--- src/rtl/uart_arb_pkg.sv ---
// Shared types and width helpers for the UART transmit arbiter.
// Contents: state enum, default parameter values, index/counter width helpers.
package uart_arb_pkg;

  localparam int unsigned NREQ_DEF         = 4;
  localparam int unsigned DW_DEF           = 8;
  localparam int unsigned FRAME_CYCLES_DEF = 10;
  localparam int unsigned GAP_CYCLES_DEF   = 2;

  typedef enum logic [1:0] {
    IDLE = 2'd0,
    XMIT = 2'd1,
    GAP  = 2'd2
  } arb_state_t;

  // Width of a requester index (ptr, grant_id, winner).
  function automatic int unsigned idx_w(input int unsigned n);
    return (n > 1) ? $clog2(n) : 1;
  endfunction

  // Width of the frame/gap counter.
  function automatic int unsigned cnt_w(input int unsigned frame, input int unsigned gap);
    return $clog2(((frame > gap) ? frame : gap) + 1);
  endfunction

endpackage

--- src/rtl/uart_rr_pick.sv ---
// Combinational round-robin picker: first set req bit at or above ptr, with wrap.
// Ports: req (request vector), ptr (search start), winner (index), any_req.
module uart_rr_pick
  import uart_arb_pkg::*;
#(
  parameter int unsigned NREQ = NREQ_DEF
) (
  input  logic [NREQ-1:0]          req,
  input  logic [idx_w(NREQ)-1:0]   ptr,
  output logic [idx_w(NREQ)-1:0]   winner,
  output logic                     any_req
);

  localparam int unsigned IW = idx_w(NREQ);

  int unsigned     idx;
  logic [IW-1:0]   pos;

  // Explicit wrap keeps the index in range when NREQ is not a power of two.
  always_comb begin
    winner  = '0;
    any_req = 1'b0;
    idx     = 0;
    pos     = '0;
    for (int unsigned k = 0; k < NREQ; k++) begin
      idx = 32'(ptr) + k;
      if (idx >= NREQ) idx = idx - NREQ;
      pos = IW'(idx);
      if (!any_req && req[pos]) begin
        any_req = 1'b1;
        winner  = pos;
      end
    end
  end

endmodule

--- src/rtl/uart_tx_arbiter.sv ---
// Round-robin arbiter and frame sequencer sharing one UART transmitter.
// Ports: clk, rst (async active-low), req/req_data (requesters),
//        gnt (one-cycle accept pulse), grant_id, uart_data, uart_wr, busy.
// Build option: UART_ARB_PRIO0_EN gives requester 0 absolute priority.
module uart_tx_arbiter
  import uart_arb_pkg::*;
#(
  parameter int unsigned NREQ         = NREQ_DEF,
  parameter int unsigned DW           = DW_DEF,
  parameter int unsigned FRAME_CYCLES = FRAME_CYCLES_DEF,
  parameter int unsigned GAP_CYCLES   = GAP_CYCLES_DEF
) (
  input  logic                    clk,
  input  logic                    rst,
  input  logic [NREQ-1:0]         req,
  input  logic [NREQ*DW-1:0]      req_data,
  output logic [NREQ-1:0]         gnt,
  output logic [idx_w(NREQ)-1:0]  grant_id,
  output logic [DW-1:0]           uart_data,
  output logic                    uart_wr,
  output logic                    busy
);

  localparam int unsigned IW = idx_w(NREQ);
  localparam int unsigned CW = cnt_w(FRAME_CYCLES, GAP_CYCLES);
  localparam logic [CW-1:0] FRAME_LAST = CW'(FRAME_CYCLES - 1);
  localparam logic [CW-1:0] GAP_LAST   = CW'(GAP_CYCLES - 1);
  localparam logic [IW-1:0] LAST_IDX   = IW'(NREQ - 1);

  arb_state_t      state_q, state_d;
  logic [CW-1:0]   cnt_q, cnt_d;
  logic [IW-1:0]   ptr_q, ptr_d;
  logic [NREQ-1:0] gnt_d;
  logic [IW-1:0]   grant_id_d;
  logic [DW-1:0]   uart_data_d;
  logic            uart_wr_d;
  logic            busy_d;

  logic [IW-1:0]   rr_winner;
  logic [IW-1:0]   winner;
  logic            any_req;
  logic            prio_win;

  uart_rr_pick #(.NREQ(NREQ)) u_pick (
    .req     (req),
    .ptr     (ptr_q),
    .winner  (rr_winner),
    .any_req (any_req)
  );

  // Priority override sits outside the picker so the picker stays pure round-robin.
`ifdef UART_ARB_PRIO0_EN
  assign prio_win = req[0];
`else
  assign prio_win = 1'b0;
`endif
  assign winner = prio_win ? '0 : rr_winner;

  // Next-state and next-output logic; every register has a next value here.
  always_comb begin
    state_d     = state_q;
    cnt_d       = cnt_q;
    ptr_d       = ptr_q;
    gnt_d       = '0;
    grant_id_d  = grant_id;
    uart_data_d = uart_data;
    uart_wr_d   = uart_wr;
    busy_d      = busy;
    case (state_q)
      IDLE: begin
        if (any_req) begin
          state_d     = XMIT;
          cnt_d       = '0;
          gnt_d       = NREQ'(1) << winner;
          grant_id_d  = winner;
          uart_data_d = req_data[32'(winner)*DW +: DW];
          uart_wr_d   = 1'b1;
          busy_d      = 1'b1;
          // A priority win leaves the rotation where it was.
          if (!prio_win) ptr_d = (winner == LAST_IDX) ? '0 : winner + IW'(1);
        end
      end
      XMIT: begin
        if (cnt_q == FRAME_LAST) begin
          state_d   = GAP;
          cnt_d     = '0;
          uart_wr_d = 1'b0;
        end else begin
          cnt_d = cnt_q + CW'(1);
        end
      end
      GAP: begin
        if (cnt_q == GAP_LAST) begin
          state_d = IDLE;
          cnt_d   = '0;
          busy_d  = 1'b0;
        end else begin
          cnt_d = cnt_q + CW'(1);
        end
      end
      default: begin
        state_d   = IDLE;
        cnt_d     = '0;
        uart_wr_d = 1'b0;
        busy_d    = 1'b0;
      end
    endcase
  end

  // State and output registers.
  always_ff @(posedge clk or negedge rst) begin
    if (!rst) begin
      state_q   <= IDLE;
      cnt_q     <= '0;
      ptr_q     <= '0;
      gnt       <= '0;
      grant_id  <= '0;
      uart_data <= '0;
      uart_wr   <= 1'b0;
      busy      <= 1'b0;
    end else begin
      state_q   <= state_d;
      cnt_q     <= cnt_d;
      ptr_q     <= ptr_d;
      gnt       <= gnt_d;
      grant_id  <= grant_id_d;
      uart_data <= uart_data_d;
      uart_wr   <= uart_wr_d;
      busy      <= busy_d;
    end
  end

endmodule

--- config.mk ---
export PLATFORM = ihp-sg13g2
export DESIGN_NAME = uart_tx_arbiter
export DESIGN_NICKNAME = d
export VERILOG_FILES = /design/src/rtl/uart_arb_pkg.sv /design/src/rtl/uart_rr_pick.sv /design/src/rtl/uart_tx_arbiter.sv
export SDC_FILE = /design/constraint.sdc
export NUM_CORES = 1
export LEC_CHECK = 0
export ABC_CLOCK_PERIOD_IN_PS = 1200
export BUFFER_PORTS_ARGS = -buffer_cell sg13g2_buf_2
export CAP_MARGIN = 20
export CORE_UTILIZATION = 51
export DETAILED_ROUTE_END_ITERATION = 10
export PLACE_DENSITY = 0.81
export RECOVER_POWER = 50
export SYNTH_ARGS = -nofsm -noshare
export SYNTH_HDL_FRONTEND = slang
export SYNTH_SLANG_ARGS = --single-unit
--- constraint.sdc ---
create_clock -name clk -period 1.2 [get_ports clk]
set_input_delay 0.12 -clock clk [delete_from_list [all_inputs] [get_ports clk]]
set_output_delay 0.12 -clock clk [all_outputs]
set_load 0.005 [all_outputs]
==> results.md, run 1 <==
- At the worst endpoint, the required time is ~1.3 ns.
- The worst hold path cell count is 3.
- In this run the critical register-to-register path is launched from ptr_q[1].
- The run finished with clean final reports.
- The routed wire length on Metal4 is 193 µm.
- During placement, the flow inserted port buffers numbering 53.
- The commonest register cell after synthesis is sg13g2_dfrbpq_1.
- After detailed routing, the wire length on Metal2 is 2668 µm.
- The routed design could run at a clock period as short as 1.127 ns.
- The final net count is 276.
- The portion of synthesized cell area occupied by the leading cell type is 0.4511.
- The Metal3 layer wire length in the routed design is 2571 µm.
- Once detail routing completed, the nets flagged for antenna violations numbered 0.
- Measured against its own limit, the worst slew margin works out to 0.8989.
- The number of max-fanout violations in the final report was 0.
- In this run, the number of DRC markers left after iteration 0 of detailed routing was 143.
- The number of endpoints with negative hold slack in the final report is 0.
- The routability congestion estimate from global placement is 0.6089.
- The detailed-route vias per instance is just over 6.
- The startpoint of the most critical setup path is ptr_q[1].
- Counting every sink on the clock net gives 24.
- The first global-routing pass estimated 8467 µm of wire.
- The family with the most delay on the worst path is compound AO/OA/AOI/OAI gates.
- Walking the worst path, the cells encountered are mux2_1 -> o21ai_1 -> or2_1 -> buf_2 -> a22oi_1 -> a221oi_1.
- The number of cells on the worst reg-to-reg path is 6.
- Setup repair after global routing could not meet its margin everywhere.
- Clock-pin slew was measured on the worst setup and hold paths at 0.05 ns.
- The setup check on the worst reg-to-reg path leaves a slack of 0.07 ns.
- The floorplan step set the die height to 106.5 µm.
- The global-route congestion overflow total is 0.
- The count of cell instances traversed by the critical path is 6.
- The maximum net fanout on the critical path is 6.
- The level count of the clock H-tree is 2.
- The category of the most critical setup path is reg -> reg.
- The first TritonRoute pass finished after 4 iterations.
- The worst setup path is launched from a flop.
- The area growth from synthesis to layout is 22.83%.
- STA classifies the critical path endpoint as a flop.
- The number of antenna violations at the first check in global routing is 0.
- Of the cells placed in the final design, the portion with a size suffix greater than 1 is 0.2627.
- The capture point of the worst reg-to-reg path is uart_data[3].
- 54 I/O pins were placed.
- The buffer depth of the longest clock path is 2.
- The number of rows created at floorplan is 18.
- The cell with the biggest individual delay on the critical path is sg13g2_dfrbpq_1.
- The cell area after synthesis is 2607 µm².
- The post-route non-filler standard cell count is between 200 and 250.
- By area, the combinational part of the netlist is dominated by simple AND/OR/NAND/NOR gates.
- The top cell type by total area after synthesis is sg13g2_dfrbpq_1.
- The floorplan step defined a core boundary enclosing about 4800 µm².
- For this run, the total global-route usage over all layers was measured as 0.06809.
- The sum of buffers and inverters on the critical path is 1.
- Of the available clock period, the critical path in the final layout requires 0.9395.
- The detailed-placement wirelength estimate is 4433 µm.
- The CTS tree is done.
- The worst-margin pin slew is 0.2535 ns.
- The number of buffers inserted by hold repair at cts is 0.
- By count the netlist is led by 25 x sg13g2_nor2b_1, 24 x sg13g2_dfrbpq_1, 20 x sg13g2_nor2_1.
- The total wire length is around 5400 µm.
- The worst IR drop on VDD is between 0.008 and 0.009 V.
- The tightest min-delay check is of the in -> reg type.
- Of the total synthesized cell area, the portion taken by AND, OR, NAND and NOR gates is 0.2624.
- For this configuration, the core starts out at a cell density of 0.5394.
- The maximum operating frequency is 0.8870 GHz.
- The fraction of the yosys area taken by sequential cells is 0.4511.
- The via count of the first global-routing pass is around 1400.
- The remaining routing DRC violations is 0.
- The tap cell count is 0.
- The number of warnings issued by yosys is 1.
- The synthesized net count is between 200 and 250.
- The average routed wire per standard cell is about 23 µm.
- Measured along the x axis, the die boundary spans 106.5 µm.
- In this run, synthesis produced a sequential element count of 24.
- The root buffer cell chosen for the clock tree is sg13g2_buf_4.
- The synthesized-area fraction occupied by xor and xnor cells is 0.005569.
- By area the synthesized netlist is led by sg13g2_dfrbpq_1 45%, sg13g2_nor2b_1 8.7%, sg13g2_a22oi_1 7.9%.
- The post-route clock skew is roughly 0.0074 ns.
- The number of filler cells placed in the layout is 237.
- The synthesized netlist contains 28 unique library cells.
- After technology mapping, the gate count stands at 164.
- The total negative slack for setup checks is 0 ns.
- Among all cell types in the netlist, the one instantiated most often is sg13g2_nor2b_1.
- The total CTS buffers is 5.
- The total vias in the final route is 1433.
- The compound-cell area share of the yosys netlist came to 0.2155.
- The number of pins exceeding their max-slew limit in the final report came to 0.
- The total die area is roughly 11000 µm².
- The maximum number of pins on one net before global-route repair is 9.
- The tool flagged a number of max-cap violations equal to 0.
- Once placement completed, the tool counted placed cells totaling 229.
- Setup violations remaining at the end of the flow were counted as 0.
- The final antenna diode count is 0.
- The cell area power density is just under 1000 nW/µm².
- The worst setup path endpoint is uart_data[3].
- The clock latency at the later pin of the worst-skew pair is roughly 0.19 ns.
- The data arrival time of the worst path is 1.18 ns.
- The analysis attributes to cell leakage a power of 0.1240 µW.
- The maximum cell stage delay along the critical path is 0.22 ns.
- The multiplexer area fraction after synthesis is 0.006961.
- Averaged over all synthesized cells, the footprint is 15.90 µm².
## area by class of cell
| cell class | instances | area (µm²) | area share |
|---|---|---|---|
| flip-flops and latches | 24 | 1176 | 0.3671 |
| multi-input cells | 128 | 1279 | 0.3994 |
| repair buffers | 74 | 647.7 | 0.2023 |
| inverters | 5 | 27.22 | 0.008499 |
| clock buffers | 5 | 72.58 | 0.02266 |
## worst min path at each step
| stage | from | endpoint |
|---|---|---|
| 2_1_floorplan | rst | busy |
| 3_3_place_gp | busy | busy |
| 3_5_place_dp | busy | busy |
| 4_1_cts | rst | uart_data[5] |
| 5_1_grt | req_data[23] | uart_data[7] |
| 6_report | req_data[16] | uart_data[0] |
## where the power goes
part / switching (µW) / internal, µW
Clock: 159 / 154
Sequential: 145 / 1530
Combinational: 596 / 567
## tightest hold or removal path, stage by stage
cell and delay, ns:
sg13g2_buf_2 0.06, sg13g2_a22oi_1 0.07, sg13g2_a221oi_1 0.06
## registers in the layout, summed over array words and instances (netlist names)
name,count
state_q,2
ptr_q,2
gnt,4
grant_id,2
cnt_q,4
uart_wr,1
uart_data,8
busy,1
## stage by stage
step | utilization | power [µW] | setup WS (ns) | area (µm²) | hold slack (ns)
after floorplan | - | 2480 | 0.1412 | 2607 | 0.2170
after global placement | 0.6453 | 2788 | 0.08817 | 3119 | 0.2942
after detailed placement | 0.6453 | 2826 | 0.03586 | 3119 | 0.2997
after CTS | 0.6603 | 3146 | 0.01344 | 3192 | 0.1528
after global routing | 0.6625 | 3340 | -0.02225 | 3202 | 0.1513
final | 0.6625 | 3150 | 0.07261 | 3202 | 0.1590
## per-layer routing
layer / GRT usage / part of all wire / vias to the layer above
Metal1: - / - / 755
Metal2: 0.1602 / 0.49 / 627
Metal3: 0.1165 / 0.47 / 51
Metal4: 0.0004342 / 0.036 / 0
Metal5: 0 / 0 / -
## cells by family (layout without fill, tap and decap cells)
kind of cell           Yosys count  after routing
XOR/XNOR                         1              1
AO/OA/AOI/OAI                   49             49
AND/OR/NAND/NOR                 77             77
flip-flops                      24             24
buffers and inverters           12             84
multiplexers                     1              1
## cells in the final DEF, fill, tap and decap left out
master           netlist  routed
sg13g2_buf_2           2      48
sg13g2_nor2b_1        25      25
sg13g2_dfrbpq_1       24      24
sg13g2_buf_1           2      24
sg13g2_nor2_1         20      20
sg13g2_a22oi_1        19      19
sg13g2_a221oi_1       10      10
sg13g2_o21ai_1         9       9
sg13g2_nand2b_1        6       6
sg13g2_nand2_1         6       6
sg13g2_buf_4           0       6
sg13g2_inv_1           5       5
sg13g2_or2_1           5       5
sg13g2_a21o_1          5       5
sg13g2_and2_1          4       4
sg13g2_a21oi_1         4       4
sg13g2_nand3b_1        2       2
sg13g2_a21oi_2         2       2
sg13g2_nor3_1          2       2
sg13g2_nand3_1         2       2
sg13g2_mux2_1          1       1
sg13g2_nand2_2         1       1
sg13g2_nor2_2          1       1
sg13g2_nor4_2          1       1
sg13g2_nand2b_2        1       1
sg13g2_nor2b_2         1       1
sg13g2_xnor2_1         1       1
sg13g2_buf_8           2       1
## repair_timing
item	CTS	global route
setup buffers	0	2
resized for setup	0	4
endpoints found under the setup margin	0	8
Power figures use the tool's default switching activity.
==> inputs of run 2 (changes only) <==
--- a/config.mk
+++ b/config.mk
@@ -5,12 +5,12 @@
 export SDC_FILE = /design/constraint.sdc
 export NUM_CORES = 1
 export LEC_CHECK = 0
-export ABC_CLOCK_PERIOD_IN_PS = 1200
+export ABC_CLOCK_PERIOD_IN_PS = 1000
 export BUFFER_PORTS_ARGS = -buffer_cell sg13g2_buf_2
 export CAP_MARGIN = 20
-export CORE_UTILIZATION = 51
+export CORE_UTILIZATION = 46
 export DETAILED_ROUTE_END_ITERATION = 10
-export PLACE_DENSITY = 0.81
+export PLACE_DENSITY = 0.84
 export RECOVER_POWER = 50
 export SYNTH_ARGS = -nofsm -noshare
 export SYNTH_HDL_FRONTEND = slang
==> constraint.sdc (replaced) <==
create_clock -name clk -period 1 [get_ports clk]
set_input_delay 0.1 -clock clk [delete_from_list [all_inputs] [get_ports clk]]
set_output_delay 0.1 -clock clk [all_outputs]
set_load 0.005 [all_outputs]
==> results.md, run 2 (same netlist as run 1, synthesis figures left out) <==
- The buffer type at the clock tree root is sg13g2_buf_4.
- The maximum operating frequency is roughly 0.9 GHz.
- The core footprint is 5378 µm².
- The launch point of the worst hold path is req_data[17].
- The highest layer touched by signal routing is Metal4.
- The data arrival time of the worst path is roughly 1.2 ns.
- The clock net in this run drives a total of 24 sinks.
- The initial utilization of the core area, before any placement, comes to 0.4848.
- The signal on the critical path passes through buf_2 -> nand2b_1 -> a21oi_2 -> or2_2 -> buf_2 -> buf_8 -> xnor2_1 -> o21ai_1.
- The number of endpoints with negative hold slack in the final report is 0.
- The tightest hold margin is 0.1316 ns.
- Global routing finished with a remaining overflow of 0.
- The tap cell count is 0.
- The average routed wire per standard cell is between 20 and 25 µm.
- Buffers inserted to repair hold after CTS numbered 0.
- The leakage power is approximately 0.14 µW.
- The final antenna diode count is 0.
- The library cell appearing most often on the critical path is sg13g2_buf_2.
- The first-pass detailed-route iteration total is 4.
- The area taken by flip-flops and latches is 1179 µm².
- The number of rows created at floorplan is 19.
- The multi-input combinational cells in the finished layout cover a total of between 1000 and 1500 µm².
- STA classifies the critical path startpoint as a flop.
- The via count of the first global-routing pass is 1554.
- The maximum number of pins on one net before global-route repair is 9.
- VDD sags by at most 0.01865 V.
- The first global-routing pass estimated 9698 µm of wire.
- The die is 110.3 µm wide.
- The total CTS buffers is 5.
- The number of max-fanout violations in the final report is 0.
- The total negative slack for setup checks is -1.120 ns.
- Setup repair after global routing could not meet its margin everywhere.
- TritonCTS built the clock tree.
- Wires add up to approximately 6200 µm.
- Once detail routing completed, the nets flagged for antenna violations numbered 0.
- With fillers left out, the area of the finished cells amounts to 3484 µm².
- The final clock period utilization by the worst path is 1.126.
- The total vias in the final route is 1514.
- In this run the critical register-to-register path is launched from ptr_q[1].
- The largest registers in the layout are uart_data: 8 flops, cnt_q: 4 flops, gnt: 4 flops.
- The buffer depth of the longest clock path is 2.
- Across the run, the number of max-cap violations was 0.
- The path type of the worst min-delay path is in -> reg.
- The post-layout worst setup margin is -0.1259 ns.
- The number of pins exceeding their max-slew limit in the final report was 0.
- In the final routing, the length of wire on Metal2 measures 3133 µm.
- For this design the top-level I/O count stands at 54.
- The routed wire length on Metal4 is between 200 and 300 µm.
- The final reports fail on setup timing.
- The cell with the biggest individual delay on the critical path is sg13g2_dfrbpq_2.
- Leaving out fill and tap cells, the most frequent cell in the layout is sg13g2_buf_2.
- The startpoint of the most critical setup path is ptr_q[1].
- The floorplan step defined a die boundary enclosing 12160 µm².
- The Metal3 layer wire length in the routed design is roughly 2800 µm.
- Compared with the post-synthesis result, the final layout area differs by 33.61%.
- The number of antenna violations at the first check in global routing is 0.
- Measured against its own limit, the worst slew margin works out to 0.9223.
- The post-route minimum period is 1.126 ns.
- The run finished, with violations left.
- The register with the most flip-flops in the layout has 8 of them.
- The setup path with the least slack is of type reg -> reg.
- The maximum cell stage delay along the critical path is 0.20 ns.
- Setup violations remaining at the end of the flow were counted as 15.
- After detailed routing, the number of vias per cell comes to roughly 5.8.
- Routability-driven placement finished with a final weighted congestion of 0.5750.
- The ratio of cells with drive above 1 in the final layout is 0.3436.
- The register with the most flip-flops in the final layout is uart_data.
- Power spread over the standard cell area amounts to around 1200 nW/µm².
- After the first detailed-routing iteration, the DRC count stood at 96.
- After detailed routing, the number of remaining DRC violations is 0.
- The worst-margin pin slew is approximately 0.19 ns.
- The worst path required time is 1.06 ns.
- On the final layout, the worst clock skew is ~0.0075 ns.
- The total cell area at the placement stage is 3244 µm².
- The detailed-placement wirelength estimate is 4910 µm.
- CTS built an H-tree with a depth of 2.
- The number of filler cells placed in the layout is 282.
- The final net count is 296.
- The total global-route track usage is 0.07186.
- The setup check on the worst reg-to-reg path leaves a slack of -0.13 ns.
- The vertical extent of the die is 110.3 µm.
- The clock latency at the later pin of the worst-skew pair is approximately 0.20 ns.
- Of all nets on the critical path, the largest fanout is 4.
- The count of buffers from port buffering is between 50 and 60.
- The top cell types in the final layout, fill and taps aside, are 63 x sg13g2_buf_2, 27 x sg13g2_buf_1, 25 x sg13g2_nor2b_1.
- Before CTS, the worst setup slack after placement is -0.1498 ns.
- STA classifies the critical path endpoint as a flop.
- The clock slew at the register clock pins of the worst setup and hold paths is 0.05 ns.
[run 2: cell types whose count changed in the layout (fill, tap and decap cells not counted), sizes merged]
cell | before | now
buf | 79 | 102
[run 2: routing by layer]
| layer | up-vias | GRT usage |
|---|---|---|
| Metal1 | 799 | - |
| Metal2 | 668 | 0.1797 |
| Metal3 | 47 | 0.1143 |
| Metal4 | 0 | 0.001979 |
| Metal5 | - | 0 |
[run 2: critical path, delay by kind of cell, from the launching register on]
kind                      cells  cell delay (ns)
xor gates and xnor gates      1             0.09
and+or+nand+nor               2             0.25
buffers and inverters         3             0.25
DFF                           1             0.20
AOI/OAI and AO/OA             2             0.19
[run 2: final cells by class]
type                       count  share of cell area
inverter                       5            0.007812
sequential                    24              0.3385
multi-input combinational    128              0.3729
timing repair buffer          94              0.2536
clock buffer                   8             0.02708
[run 2: worst paths after layout]
check	endpoint	cells past startpoint
hold / removal	uart_data[1]	3
min in group asynchronous	ptr_q[1]	1
max in group asynchronous	cnt_q[3]	2
hold reg to reg	busy	2
setup / recovery	ptr_q[1]	8
setup reg to reg	ptr_q[1]	8
[run 2: stage by stage]
step,instances,utilization,power [µW]
6_report,259,0.6478,4152
5_1_grt,259,0.6478,4411
4_1_cts,255,0.6299,4006
3_5_place_dp,243,0.6032,3527
3_3_place_gp,243,0.6032,3450
2_1_floorplan,164,-,2981
[run 2: power breakdown]
part	switching [µW]	internal [µW]
registers	185	1840
clock network	206	218
logic	823	878
total	1210	2940
[run 2: what timing repair did]
item	4_1_cts	5_1_grt
setup buffers	5	4
endpoints found under the setup margin	16	19
resized for setup	7	13
pin swaps	6	7
hold endpoints to repair	0	0
==> inputs of run 3 (changes only) <==
--- a/config.mk
+++ b/config.mk
@@ -9,9 +9,11 @@
 export BUFFER_PORTS_ARGS = -buffer_cell sg13g2_buf_2
 export CAP_MARGIN = 20
 export CORE_UTILIZATION = 46
+export CTS_CLUSTER_SIZE = 5
 export DETAILED_ROUTE_END_ITERATION = 10
 export PLACE_DENSITY = 0.84
 export RECOVER_POWER = 50
+export SKIP_LAST_GASP = 1
 export SYNTH_ARGS = -nofsm -noshare
 export SYNTH_HDL_FRONTEND = slang
 export SYNTH_SLANG_ARGS = --single-unit
==> results.md, run 3 (same netlist as run 1, synthesis figures left out) <==
- The clock latency at the later pin of the worst-skew pair is roughly 0.19 ns.
- The family with the most delay on the worst path is buffers and inverters.
- The critical path goes through buf_2 -> nand2b_1 -> a21oi_2 -> or2_2 -> buf_2 -> buf_8 -> xnor2_1 -> o21ai_1.
- The category of the most critical setup path is reg -> reg.
- The maximum number of pins on one net before global-route repair is 9.
- In the final routing, the length of wire on Metal2 measures 3195 µm.
- The tightest hold margin is 0.1332 ns.
- The area growth from synthesis to layout is 33.40%.
- The count of nets left with antenna violations once routing finished came out at 0.
- The first global-routing pass estimated 9698 µm of wire.
- The number of antenna violations at the first check in global routing was 0.
- Of the cells placed in the final design, the portion with a size suffix greater than 1 is 0.3359.
- Leaving out fill and tap cells, the most frequent cells in the layout are 62 x sg13g2_buf_2, 28 x sg13g2_buf_1, 25 x sg13g2_nor2b_1.
- Data on the critical path arrives at its endpoint at 1.18 ns.
- After detailed routing, the number of remaining DRC violations is 0.
- The average routed wire per standard cell is 23.84 µm.
- The detailed-route vias per instance is between 5 and 6.
- Setup violations remaining at the end of the flow were counted as 16.
- Across the run, the number of max-cap violations was 0.
- The maximum operating frequency is 0.8857 GHz.
- The post-layout worst setup margin is -0.1291 ns.
- The leakage power is 0.1409 µW.
- The net switching power is approximately 1200 µW.
- The total CTS buffers is 5.
- The detailed-placement wirelength estimate is 4910 µm.
- Summed over all layers, the routed wires come to 6174 µm.
- The tightest min-delay check is of the in -> reg type.
- Fill cells in the final layout number ~280.
- The number of max-fanout violations in the final report was 0.
- The register with the most flip-flops in the layout has 8 of them.
- The number of clock sinks is 24.
- The final net count is 296.
- The startpoint of the worst register-to-register path is ptr_q[1].
- In the final layout, the registers with the most flip-flops are uart_data: 8 flops, cnt_q: 4 flops, gnt: 4 flops.
- The routed design could run at a clock period as short as 1.129 ns.
- The cell count after placement is ~240.
- STA classifies the critical path endpoint as a flop.
- The buffer type at the clock tree root is sg13g2_buf_4.
- The first-pass detailed-route iteration total is 4.
- In the finished design, the share of the clock period the worst path needs comes to 1.129.
- The number of pins exceeding their max-slew limit in the final report was 0.
- Counting stages on the worst path, the most repeated cell is sg13g2_buf_2.
- The completed layout was analyzed and its total power is 4144 µW.
- Setup repair after global routing could not meet its margin everywhere.
- Timing analysis after detailed placement gives a worst setup slack of -0.1498 ns.
- The global-route congestion overflow total is 0.
- The congestion estimate from routability-driven global placement came to about 0.58.
- The final reports fail on setup timing.
- The capture point of the worst reg-to-reg path is ptr_q[1].
- The headroom to the max-slew limit is 0.8695.
- The worst path required time is 1.06 ns.
- The total vias in the final route is around 1500.
- The worst hold path begins at req_data[17].
- The clock tree synthesis step divided the H-tree into 2 levels.
- The die is 110.3 µm tall.
- The register with the most flip-flops in the final layout is uart_data.
- The most common library cell in the layout ignoring fill and taps is sg13g2_buf_2.
- At the pin with the least slew margin, the transition time is 0.3273 ns.
- The number of endpoints with negative hold slack in the final report was 0.
- The internal power of the cells totals 2934 µW.
- During placement, the flow inserted port buffers numbering 53.
- Of the total power, the clock network draws 0.102.
- TritonCTS built the clock tree.
- The post-route clock skew is between 0.006 and 0.007 ns.
- The detailed router finished its first iteration with 103 violations.
- The reg2reg setup slack is -0.13 ns.
- The number of antenna diodes in the final layout is 0.
- The worst hold path cell count is 3.
- Of the total power, combinational logic draws 0.409.
- The maximum cell stage delay along the critical path is 0.20 ns.
- The via count of the first global-routing pass is 1554.
- The maximum net fanout on the critical path is 4.
- The total die area is 12160 µm².
- Of the total power, the share spent switching nets is 0.2919.
- The share of total power dissipated in sequential elements is 0.489.
- The flow ran to the end, but the final reports show violations.
- The floorplan has 19 rows.
- The routed wire length on Metal4 is 220 µm.
- The cell with the biggest individual delay on the critical path is sg13g2_dfrbpq_2.
- The cell area power density is about 1200 nW/µm².
- For this floorplan the total number of well-tap instances is 0.
- For this run, the total global-route usage over all layers was measured as 0.07186.
- The core utilization of the finished layout is 0.6468.
- Counting along the longest clock path gives a buffer depth of 2.
- IR analysis of the VDD net gives a maximum drop of 0.01865 V.
- The post-route non-filler standard cell count is 259.
- The core region is around 5400 µm².
- The number of buffers inserted by hold repair at cts is 0.
- The initial standard-cell utilization of the core is 0.4848.
- The endpoint with the worst hold slack is uart_data[1].
- STA classifies the critical path startpoint as a flop.
- The routed design uses 2758 µm of Metal3 wire.
- After clock tree synthesis, the clock-pin slew on the worst setup and hold paths is around 0.05 ns.
- The depth of the worst register-to-register path is 8.
- The sum of buffers and inverters on the critical path is 3.
- The boundary pin count is 54.
- The width of the chip is roughly 110 µm.
[run 3: worst min-delay path, stage by stage]
cell and delay, ns:
sg13g2_buf_2 0.06, sg13g2_a22oi_1 0.08, sg13g2_a221oi_1 0.07
[run 3: power groups by stage]
stage          combinational [µW]  clock, µW  sequential, µW
3_3_place_gp                 1430          0            2020
6_report                     1700        423            2030
3_5_place_dp                 1480          0            2040
5_1_grt                      1870        480            2060
2_1_floorplan                 974          0            2010
4_1_cts                      1550        432            2020
[run 3: how the worst max path moves through the flow]
stage	startpoint	to	slack (ns)	depth (start not counted)
after detailed placement	ptr_q[1]	uart_data[7]	-0.15	6
final	ptr_q[1]	ptr_q[1]	-0.13	8
after global placement	ptr_q[0]	ptr_q[1]	-0.04	7
after CTS	ptr_q[1]	uart_data[7]	-0.12	6
after floorplan	ptr_q[1]	uart_data[2]	-0.005	7
after global routing	state_q[0]	uart_data[7]	-0.22	4
[run 3: timing repair]
item | in CTS | in global routing
resized for setup | 7 | 11
setup endpoints to repair | 16 | 19
pin swaps | 6 | 7
setup buffers | 5 | 4
[run 3: layout make-up]
type                       count  area (µm²)  area share
timing repair buffer          94       881.8      0.2535
sequential                    24        1179      0.3391
inverter                       5       27.22    0.007825
multi-input combinational    128        1295      0.3725
clock buffer                   8       94.35     0.02713
[run 3: routing by layer]
metal / global-route usage / part of all wire
Metal2: 0.1797 / 0.52
Metal4: 0.001979 / 0.036
Metal5: 0 / 0
Metal3: 0.1143 / 0.45
[run 3: stage by stage]
step                      cell area [µm²]  setup TNS, ns
after floorplan                      2609       -0.03324
after global placement               3244        -0.2738
after detailed placement             3244         -1.001
after CTS                            3387        -0.8718
after global routing                 3478         -2.464
final                                3478         -1.143
